## config.mk

```make
export PLATFORM = asap7
export DESIGN_NAME = telemetry_scheduler
export DESIGN_NICKNAME = d
export VERILOG_FILES = /design/src/rtl/telemetry_scheduler.sv
export SDC_FILE = /design/constraint.sdc
export NUM_CORES = 1
export LEC_CHECK = 0
export BUFFER_PORTS_ARGS = -buffer_cell BUFx3_ASAP7_75t_R
export CAP_MARGIN = 40
export CORE_MARGIN = 0.5
export CORE_UTILIZATION = 52
export CORNER = BC
export CTS_CLUSTER_DIAMETER = 8
export DETAILED_ROUTE_END_ITERATION = 12
export HOLD_SLACK_MARGIN = 10.0
export PLACE_DENSITY_LB_ADDON = 0.08
export SLEW_MARGIN = 20
export SYNTH_ARGS = -nofsm -noshare
export SYNTH_HDL_FRONTEND = slang
export SYNTH_SLANG_ARGS = --single-unit
```

## constraint.sdc

```tcl
# times in ps, capacitances in fF
create_clock -name clk -period 440 [get_ports clk]
set_clock_uncertainty 10 [all_clocks]
set_input_delay 88 -clock clk [delete_from_list [all_inputs] [get_ports clk]]
set_output_delay 88 -clock clk [all_outputs]
set_load 1 [all_outputs]
```

## src/rtl/telemetry_scheduler.sv

```systemverilog
// Round-robin collector of per-signal telemetry samples into a shadow buffer, committed to the
// display registers once per frame. Optional staleness tracking is enabled by TELEMETRY_STALE_EN.
module telemetry_scheduler #(
  parameter int NUM_SIGNALS  = 7,
  parameter int VALUE_WIDTH  = 9,
  parameter int STALE_FRAMES = 60
) (
  input  logic                                    clk,
  input  logic                                    reset,
  input  logic                                    frame_start,
  input  logic                                    freeze,
  input  logic [NUM_SIGNALS-1:0]                  req_valid,
  input  logic [NUM_SIGNALS-1:0][VALUE_WIDTH-1:0] req_value,
  output logic [NUM_SIGNALS-1:0]                  req_ready,
  output logic [NUM_SIGNALS-1:0][VALUE_WIDTH-1:0] telemetry_values,
  output logic [NUM_SIGNALS-1:0]                  dirty,
  output logic                                    commit_pulse,
  output logic [NUM_SIGNALS-1:0]                  stale
);

  localparam int PTR_W = (NUM_SIGNALS > 1) ? $clog2(NUM_SIGNALS) : 1;

  typedef enum logic {COLLECT, COMMIT} state_t;

  state_t                                  state;
  logic [PTR_W-1:0]                        rr_ptr;
  logic [NUM_SIGNALS-1:0][VALUE_WIDTH-1:0] shadow;

  logic                   grant_any;
  logic [PTR_W-1:0]       grant_idx;
  logic [PTR_W-1:0]       next_ptr;
  logic [NUM_SIGNALS-1:0] grant;
  int                     cand;

  // NOTE: every always_comb output gets a default first so no path leaves it unassigned (no latch).
  always_comb begin
    grant     = '0;
    grant_any = 1'b0;
    grant_idx = '0;
    cand      = 0;
    for (int i = 0; i < NUM_SIGNALS; i++) begin
      cand = int'(rr_ptr) + i;
      if (cand >= NUM_SIGNALS) cand = cand - NUM_SIGNALS;
      if (!grant_any && req_valid[cand]) begin
        grant_any   = 1'b1;
        grant_idx   = PTR_W'(cand);
        grant[cand] = 1'b1;
      end
    end
    next_ptr = (int'(grant_idx) == NUM_SIGNALS - 1) ? '0 : grant_idx + PTR_W'(1);
  end

  // Grants are withheld during the commit cycle and while reset is held.
  assign req_ready = (state == COLLECT && reset) ? grant : '0;

  // NOTE: sequential state uses non-blocking assignments only, so every flop sees pre-edge values.
  // NOTE: the shadow buffer is reset too, so an uncommitted slot never exposes power-up garbage.
  always_ff @(posedge clk or negedge reset) begin
    if (!reset) begin
      state            <= COLLECT;
      rr_ptr           <= '0;
      shadow           <= '0;
      telemetry_values <= '0;
      dirty            <= '0;
      commit_pulse     <= 1'b0;
    end else begin
      commit_pulse <= 1'b0;
      case (state)
        COLLECT: begin
          if (grant_any) begin
            shadow[grant_idx] <= req_value[grant_idx];
            dirty[grant_idx]  <= 1'b1;
            rr_ptr            <= next_ptr;
          end
          if (frame_start && !freeze) begin
            state        <= COMMIT;
            commit_pulse <= 1'b1;
          end
        end
        COMMIT: begin
          for (int s = 0; s < NUM_SIGNALS; s++) begin
            if (dirty[s]) telemetry_values[s] <= shadow[s];
          end
          dirty <= '0;
          state <= COLLECT;
        end
        default: state <= COLLECT;
      endcase
    end
  end

`ifdef TELEMETRY_STALE_EN
  localparam int CNT_W = $clog2(STALE_FRAMES + 1);
  localparam logic [CNT_W-1:0] AGE_MAX = CNT_W'(STALE_FRAMES);

  logic [NUM_SIGNALS-1:0][CNT_W-1:0] age;

  // Ageing happens only on real commits, so a frozen overlay does not drift towards stale.
  always_ff @(posedge clk or negedge reset) begin
    if (!reset) begin
      age   <= '0;
      stale <= '0;
    end else if (state == COMMIT) begin
      for (int s = 0; s < NUM_SIGNALS; s++) begin
        if (dirty[s]) begin
          age[s]   <= '0;
          stale[s] <= 1'b0;
        end else begin
          if (age[s] != AGE_MAX) age[s] <= age[s] + CNT_W'(1);
          stale[s] <= (age[s] >= AGE_MAX - CNT_W'(1));
        end
      end
    end
  end
`else
  assign stale = '0;
`endif

endmodule

```

==> results of run 1 <==
==> worst paths after layout <==
kind | start | endpoint | cells after the start
min reg2reg | dirty[0] | dirty[0] | 1
max reg2reg | rr_ptr[0] | shadow[16] | 14
max in group asynchronous | reset | telemetry_values[49] | 4
min in group clk | frame_start | commit_pulse | 2
max | rr_ptr[2] | req_ready[0] | 12
min | reset | telemetry_values[5] | 2
==> final cells by class <==
type / count / area share, %
Clock buffer: 17 / 2.18
Clock inverter: 14 / 1.29
Inverter: 94 / 2.79
Multi-Input combinational cell: 570 / 39.3
Sequential cell: 137 / 33.7
Tap cell: 112 / 2.12
Tie cell: 144 / 4.08
Timing Repair Buffer: 242 / 14.5
==> kinds of logic after synthesis <==
kind of cell / after synthesis / synth area share, %
buffers and inverters: 159 / 8.56
AO/OA/AOI/OAI: 283 / 27.0
other: 2 / 0.0716
flip-flops: 137 / 42.5
XOR/XNOR: 2 / 0.262
AND/OR/NAND/NOR: 285 / 21.6
==> routing by layer <==
layer / wire [µm] / up-vias / GRT usage, %
M1: - / 3521 / -
M2: 984 / 5166 / 30.2
M3: 1330 / 730 / 24.5
M4: 297 / 121 / 3.16
M5: 77 / 0 / 2.58
M6: 0 / 0 / 0
M7: 0 / - / 0
==> what timing repair did <==
action                                  4_1_cts  5_1_grt
hold endpoints to repair                      0        8
hold buffers                                  0        1
endpoints found under the setup margin        7        7
cloned                                        4        0
gates resized for setup                      29        4
pin swaps                                    19       15
setup buffers                                25       13
==> worst max-delay path, delay by kind of cell, from the launching register on <==
family	cells	cell delay [ps]
compound gates	6	135
buf+inv	2	41
flops	1	49
simple gates	4	83
==> sequential cells by signal (all words and copies together), names as in the netlist <==
name and cells:
commit_pulse 1, telemetry_values 63, dirty 7, shadow 63, rr_ptr 3
==> cell usage after synthesis (2+ instances only) <==
master | n | share of area [%]
AO211x2 | 5 | 0.95
NAND3x1 | 2 | 0.26
AO31x2 | 5 | 0.95
AND4x1 | 28 | 2.3
AOI22x1 | 3 | 0.36
INVx1 | 91 | 3.3
AOI211x1 | 4 | 0.57
BUFx6f | 12 | 1.4
NAND2x2 | 2 | 0.24
OR5x1 | 2 | 0.19
OA21x2 | 90 | 7.5
AOI21x1 | 19 | 1.8
AND3x1 | 17 | 1.2
OAI21x1 | 7 | 0.67
NAND2x1 | 84 | 6.0
OR2x2 | 7 | 0.50
OR3x1 | 18 | 1.3
AO22x1 | 2 | 0.21
DFFASRHQNx1 | 137 | 42
OR4x1 | 8 | 0.67
AND2x2 | 59 | 4.2
OA31x2 | 11 | 2.0
NOR2x1 | 49 | 3.5
BUFx2 | 37 | 2.2
OA33x2 | 10 | 1.2
AOI221x1 | 2 | 0.33
INVx2 | 3 | 0.14
BUFx12f | 2 | 0.43
AND2x4 | 2 | 0.24
AO221x1 | 6 | 0.72
BUFx3 | 10 | 0.72
OA22x2 | 2 | 0.24
BUFx4f | 4 | 0.38
XNOR2x2 | 2 | 0.26
OA211x2 | 33 | 3.1
AND5x1 | 3 | 0.29
OAI22x1 | 2 | 0.24
AO21x2 | 13 | 1.1
AO21x1 | 63 | 4.5
AO32x1 | 6 | 0.57
NOR2x2 | 2 | 0.24
==> layout by cell type (no fill, tap or decap), drive strengths merged, types with 28 or more instances in the layout <==
master	n
AO21	76
NAND2	86
BUF	259
AND4	28
OA211	33
NOR2	51
OA21	90
TIEHI	137
AND2	61
INV	105
DFFASRHQN	137
==> per-stage QoR <==
| step | worst slack (ps) | area, µm² | utilization [%] | std cells |
|---|---|---|---|---|
| finish | -34.1 | 154 | 66.7 | 1330 |
| detailed placement | -1.49 | 143 | 62.1 | 1256 |
| global placement | 1.38 | 143 | 62.1 | 1256 |
| global route | -45.2 | 154 | 66.7 | 1330 |
| floorplan | 0.757 | 129 | - | 1010 |
| CTS | -34.8 | 153 | 66.1 | 1316 |
==> flow_metrics.tcl, run 1 <==
set metrics [dict create \
    status "finished with violations" \
    violations "setup timing" \
    die_area_um2 267 \
    clockRootBuffer "BUFx4" \
    slowest_delay_ps 49 \
    hold_class "in2async" \
    r2r_setup_slack_ps 26 \
    track_usage_pct 12.3 \
    maxCapViolations 0 \
    area_delta_synth_final_pct 26.1 \
    start_util_pct 52.9 \
    n_fill_cell 1279 \
    whs_ps 20.9 \
    cp.required_ps 342 \
    worstPathCellList "BUFx3 > NAND2x2 > OR3x1 > AND4x1 > AO21x2 > AOI211x1 > AND2x2 > AO32x1 > AO221x1 > AO21x1 > OA211x2 > BUFx3" \
    synth-async-reset-ratio_pct 100 \
    setup_viol 7 \
    drive_above_1_share_pct 43.7 \
    path_class "reg2out" \
    grt_pass1_wl_mm 4.18 \
    port_buffers 151 \
    core_area_um2 231 \
    seqCellArea_um2 51.9 \
    cts_tree "done" \
    wl_per_cell_um 2.02 \
    clk_path_buf_depth 2 \
    synthFlopType "DFFASRHQNx1" \
    cts.sinks 137 \
    first_pass_iters 3 \
    routed_wirelength_mm 2.69 \
    diodes 0 \
    max_freq_ghz 2.11 \
    arrival_ps 376 \
    die_y_um 16.3 \
    gp_congestion 0.551 \
    viasPerCell 7.17 \
    h-tree-depth 4 \
    cpMaxStageDelayCell "DFFASRHQNx1" \
    syn_area_per_cell_um2 0.141 \
    rows 56 \
    nets 1280 \
    remaining_drc_errors 0 \
    grt_pass1_vias 8423 \
    final_hold_viol_count 0 \
    synth_seq_cells 137 \
    yosys_warnings 1 \
    syn_inst 868 \
    hpwlAfterDp_mm 1.95 \
    start_kind "flip-flop" \
    rsz0062_at_grt "yes" \
    final_antenna_net_count 0 \
    clk_latency_ps 62 \
    grt_max_degree 94 \
    fin_ws_ps -34.1 \
    fin_crit_ps 474 \
    globalRouteOverflowTotal 0 \
    die_x_um 16.3 \
    drv_slew 0 \
    multi_input_area_um2 60.7 \
    tns_ps -211 \
    drt_iter0_markers 353 \
    cts_made_buffers 17 \
    cp_max_fo 12 \
    ys_types 45 \
    clk_pin_slew_worst_paths_ps 15 \
    crit_top_cell "BUFx3" \
    fin_crit_sh_pct 108 \
    max_slew.worst_pin.slew_ps 237 \
    via_count 9538 \
    syn_area_um2 122 \
    ys_seq_area_share_pct 42.5 \
    maxSlewHeadroom_pct 25.9 \
    crit_path_end_kind "primary output" \
    io_pins 159 \
]
Power of run 1 is left out: the tool's default activity adds up to more than one toggle a clock period on the data nets, which glitch-free logic cannot reach.
==> run 2, diff against run 1 <==
clock period = 397 ps   (was 440 ps; I/O delays follow)
==> flow_metrics.tcl, run 2 (synthesized netlist as in run 1, its figures left out) <==
set metrics [dict create \
    die_x_um 16.3 \
    status "finished with violations" \
    grt_max_degree 99 \
    fin_crit_ps 464 \
    viasPerCell 7.00 \
    hpwlAfterDp_mm 2.04 \
    wl_per_cell_um 2.01 \
    final_hold_viol_count 0 \
    grt_pass1_wl_mm 4.23 \
    cts_made_buffers 17 \
    area_delta_synth_final_pct 30.0 \
    clk_pin_slew_worst_paths_ps 15 \
    io_pins 159 \
    path_class "reg2out" \
    core_area_um2 231 \
    remaining_drc_errors 0 \
    die_area_um2 267 \
    nets 1325 \
    h-tree-depth 4 \
    reg_top3 "shadow x63, telemetry_values x63, dirty x7" \
    routed_wirelength_mm 2.77 \
    track_usage_pct 12.4 \
    max_slew.worst_pin.slew_ps 210 \
    clockRootBuffer "BUFx4" \
    die_y_um 16.3 \
    maxCapViolations 0 \
    fin_ws_ps -67.4 \
    crit_path_end_kind "primary output" \
    place_inst 1318 \
    clk_latency_ps 65 \
    hold_class "in2async" \
    final_common_cell "BUFx3" \
    cts_tree "done" \
    final_cells 1375 \
    drive_above_1_share_pct 45.7 \
    port_buffers 151 \
    rows 56 \
    place_area_um2 150 \
    violations "setup timing" \
    globalRouteOverflowTotal 0 \
    final_cell_area_um2 159 \
    tns_ps -435 \
    rsz0062_at_grt "yes" \
    gp_congestion 0.557 \
    start_util_pct 52.9 \
    final_antenna_net_count 0 \
    cts_hold_buf 0 \
    clk_path_buf_depth 2 \
    fin_crit_sh_pct 117 \
    cp_max_fo 6 \
    whs_ps 11.6 \
    setup_viol 7 \
    diodes 0 \
    drt_iter0_markers 270 \
    cp.required_ps 308 \
    via_count 9628 \
    first_pass_iters 4 \
    max_freq_ghz 2.15 \
    start_kind "flip-flop" \
    layout_common_cells "257 x BUFx3, 137 x DFFASRHQNx1, 137 x TIEHIx1" \
    grt_pass1_vias 8482 \
    arrival_ps 375 \
    cts.sinks 137 \
    maxSlewHeadroom_pct 34.5 \
    drv_slew 0 \
]
## run 2: routing by layer
metal  vias up  track usage, %  wire length, µm
M7           -               0                0
M6           0               0                0
M5           0            2.93               88
M4         122            2.61              289
M3         647            24.9             1380
M2        5248            30.5             1000
M1        3611               -                -
## run 2: repair_timing
item,CTS,global route
gates resized for setup,10,26
setup endpoints to repair,7,43
pin swaps,5,8
gates cloned,0,1
setup buffers,8,17
## run 2: area by class of cell
cell class                      instances  area (µm²)
Clock buffer                           17        3.37
Tie cell                              144        6.30
Sequential cell                       137        51.9
Clock inverter                         14        2.23
Fill cell                            1320        72.1
Multi-Input combinational cell        570        60.4
Timing Repair Buffer                  287        27.2
Tap cell                              112        3.27
Inverter                               94        4.23
## run 2: worst paths after layout
| check | start | to | slack, ps | cells after the start |
|---|---|---|---|---|
| worst max-delay path | rr_ptr[0] | req_ready[5] | -67 | 13 |
| worst max register to register | rr_ptr[0] | shadow[29] | 7 | 15 |
| min in group clk | frame_start | commit_pulse | 17 | 2 |
| worst min register to register | dirty[0] | dirty[0] | 31 | 1 |
| max in group asynchronous | reset | telemetry_values[55] | 227 | 2 |
| worst min-delay path | reset | telemetry_values[4] | 12 | 1 |
## run 2: worst max-delay path: stages, from the launching register on
cell and delay [ps]:
DFFASRHQNx1 44, BUFx6f 19, BUFx6f 16, AND2x4 16, OA21x2 17, OR3x1 26
OAI21x1 24, BUFx3 19, AND4x1 24, AO221x1 21, OR3x1 18, AND4x1 27
AND3x1 23, BUFx3 14
## run 2: stage by stage
step | utilization, % | setup slack (ps)
global route | 68.8 | -76.0
detailed placement | 64.7 | -15.9
global placement | 64.7 | -13.5
floorplan | - | -22.3
CTS | 67.6 | -61.4
finish | 68.8 | -67.4
Power of run 2 is left out for the same reason.
==> run 3, diff against run 2 <==
CORE_ASPECT_RATIO = 0.8   (was not set)
==> flow_metrics.tcl, run 3 (synthesized netlist as in run 1, its figures left out) <==
set metrics [dict create \
    status "finished with violations" \
    violations "setup timing" \
    setup_viol 17 \
    die_area_um2 267 \
    start_util_pct 53.1 \
    fin_ws_ps -67.9 \
    drt_iter0_markers 304 \
    diodes 0 \
    clk_pin_slew_worst_paths_ps 13 \
    fin_crit_sh_pct 117 \
    area_delta_synth_final_pct 30.5 \
    rows 50 \
    cts_made_buffers 17 \
    layout_common_cells "269 x BUFx3, 137 x DFFASRHQNx1, 137 x TIEHIx1" \
    start_kind "flip-flop" \
    fin_crit_ps 465 \
    r2r_setup_slack_ps -10 \
    routed_wirelength_mm 2.79 \
    final_common_cell "BUFx3" \
    wl_m3_mm 1.31 \
    core_area_um2 230 \
    drive_above_1_share_pct 45.9 \
    reg2reg_to "shadow[6]" \
    clk_path_buf_depth 2 \
    h-tree-depth 4 \
    final_cell_area_um2 160 \
    crit_path_end_kind "primary output" \
    final_hold_viol_count 0 \
    rr_startpoint "rr_ptr[0]" \
    cts.sinks 137 \
    die_x_um 18.1 \
    track_usage_pct 12.7 \
    maxSlewHeadroom_pct 56.0 \
    reg_top3 "shadow x63, telemetry_values x63, dirty x7" \
    m2Wirelength_mm 1.06 \
    die_y_um 14.7 \
    grt_pass1_wl_mm 4.26 \
    via_count 9713 \
    nets 1333 \
    clockRootBuffer "BUFx4" \
    wl_m4_um 312 \
    port_buffers 151 \
    max_slew.worst_pin.slew_ps 141 \
    hold_class "in2async" \
    clk_latency_ps 63 \
    hpwlAfterDp_mm 2.08 \
    max_freq_ghz 2.15 \
    cts_tree "done" \
    wl_per_cell_um 2.03 \
    rr_worst_depth 15 \
    n_fill_cell 1263 \
    viasPerCell 7.08 \
    endpoint "req_ready[4]" \
    rsz0062_at_grt "yes" \
    maxCapViolations 0 \
    seqCellArea_um2 51.9 \
    cp-startpoint "rr_ptr[0]" \
    gp_congestion 0.597 \
    grt_max_degree 73 \
    io_pins 159 \
    path_class "reg2out" \
    place_area_um2 150 \
    arrival_ps 376 \
    drv_slew 0 \
    globalRouteOverflowTotal 0 \
    final_antenna_net_count 0 \
    cp_max_fo 15 \
    dp_slack_ps -24.9 \
    remaining_drc_errors 0 \
    grt_pass1_vias 8651 \
    multi_input_area_um2 60.3 \
    cts_hold_buf 0 \
    first_pass_iters 4 \
    cp.required_ps 308 \
]
## run 3: cell count changes in the layout (fill, tap and decap cells not counted), moves of 3 or more
| cell | delta |
|---|---|
| AND2x2 | +3 |
| AND2x4 | -3 |
| INVx3 | -3 |
| BUFx4f | -3 |
| BUFx3 | +12 |
| BUFx2 | +4 |
## run 3: area by class of cell
type | count | share of cell area, %
multi-input cells | 570 | 37.8
clock inverters | 13 | 1.81
repair buffers | 295 | 17.1
inverters | 94 | 2.64
tie cells | 144 | 3.95
flip-flops and latches | 137 | 32.6
well taps | 100 | 1.83
clock buffers | 19 | 2.30
## run 3: how the worst min path moves through the flow
stage           startpoint             endpoint  slack [ps]  cells past startpoint
2_1_floorplan     dirty[0]             dirty[0]          30                      1
3_3_place_gp      dirty[0]             dirty[0]          34                      1
3_5_place_dp      dirty[0]             dirty[0]          34                      1
4_1_cts        frame_start         commit_pulse          14                      2
5_1_grt        frame_start         commit_pulse          13                      2
6_report             reset  telemetry_values[7]          16                      1
## run 3: critical path, cell delays in order (launching register included)
cell	delay, ps
DFFASRHQNx1	42
BUFx6f	18
INVx3	18
OA211x2	35
OR3x1	28
OAI21x1	30
NAND2x2	11
BUFx3	19
AND3x1	16
OAI21x1	18
AND2x2	18
AND5x1	34
BUFx3	16
## run 3: per-layer routing
layer / vias up / part of all wire, % / GRT usage (%)
M3: 695 / 47 / 24.1
M5: 0 / 3.5 / 3.46
M4: 134 / 11 / 2.30
M7: - / 0 / 0
M1: 3628 / - / -
M6: 0 / 0 / 0
M2: 5256 / 38 / 33.0
## run 3: stage by stage
step / TNS [ps] / hold WS [ps] / util [%] / cells
2_1_floorplan: -48.8 / 30.2 / - / 1010
3_3_place_gp: -418 / 34.5 / 65.3 / 1320
3_5_place_dp: -547 / 33.6 / 65.3 / 1320
4_1_cts: -521 / 14.1 / 68.8 / 1364
5_1_grt: -829 / 12.9 / 69.2 / 1372
6_report: -506 / 15.5 / 69.2 / 1372
## run 3: timing repair
item,in CTS,in global routing
setup buffers,10,5
pin swaps,8,5
cloned,2,3
gates resized for setup,8,11
endpoints found under the setup margin,53,55
Power of run 3 is left out for the same reason.
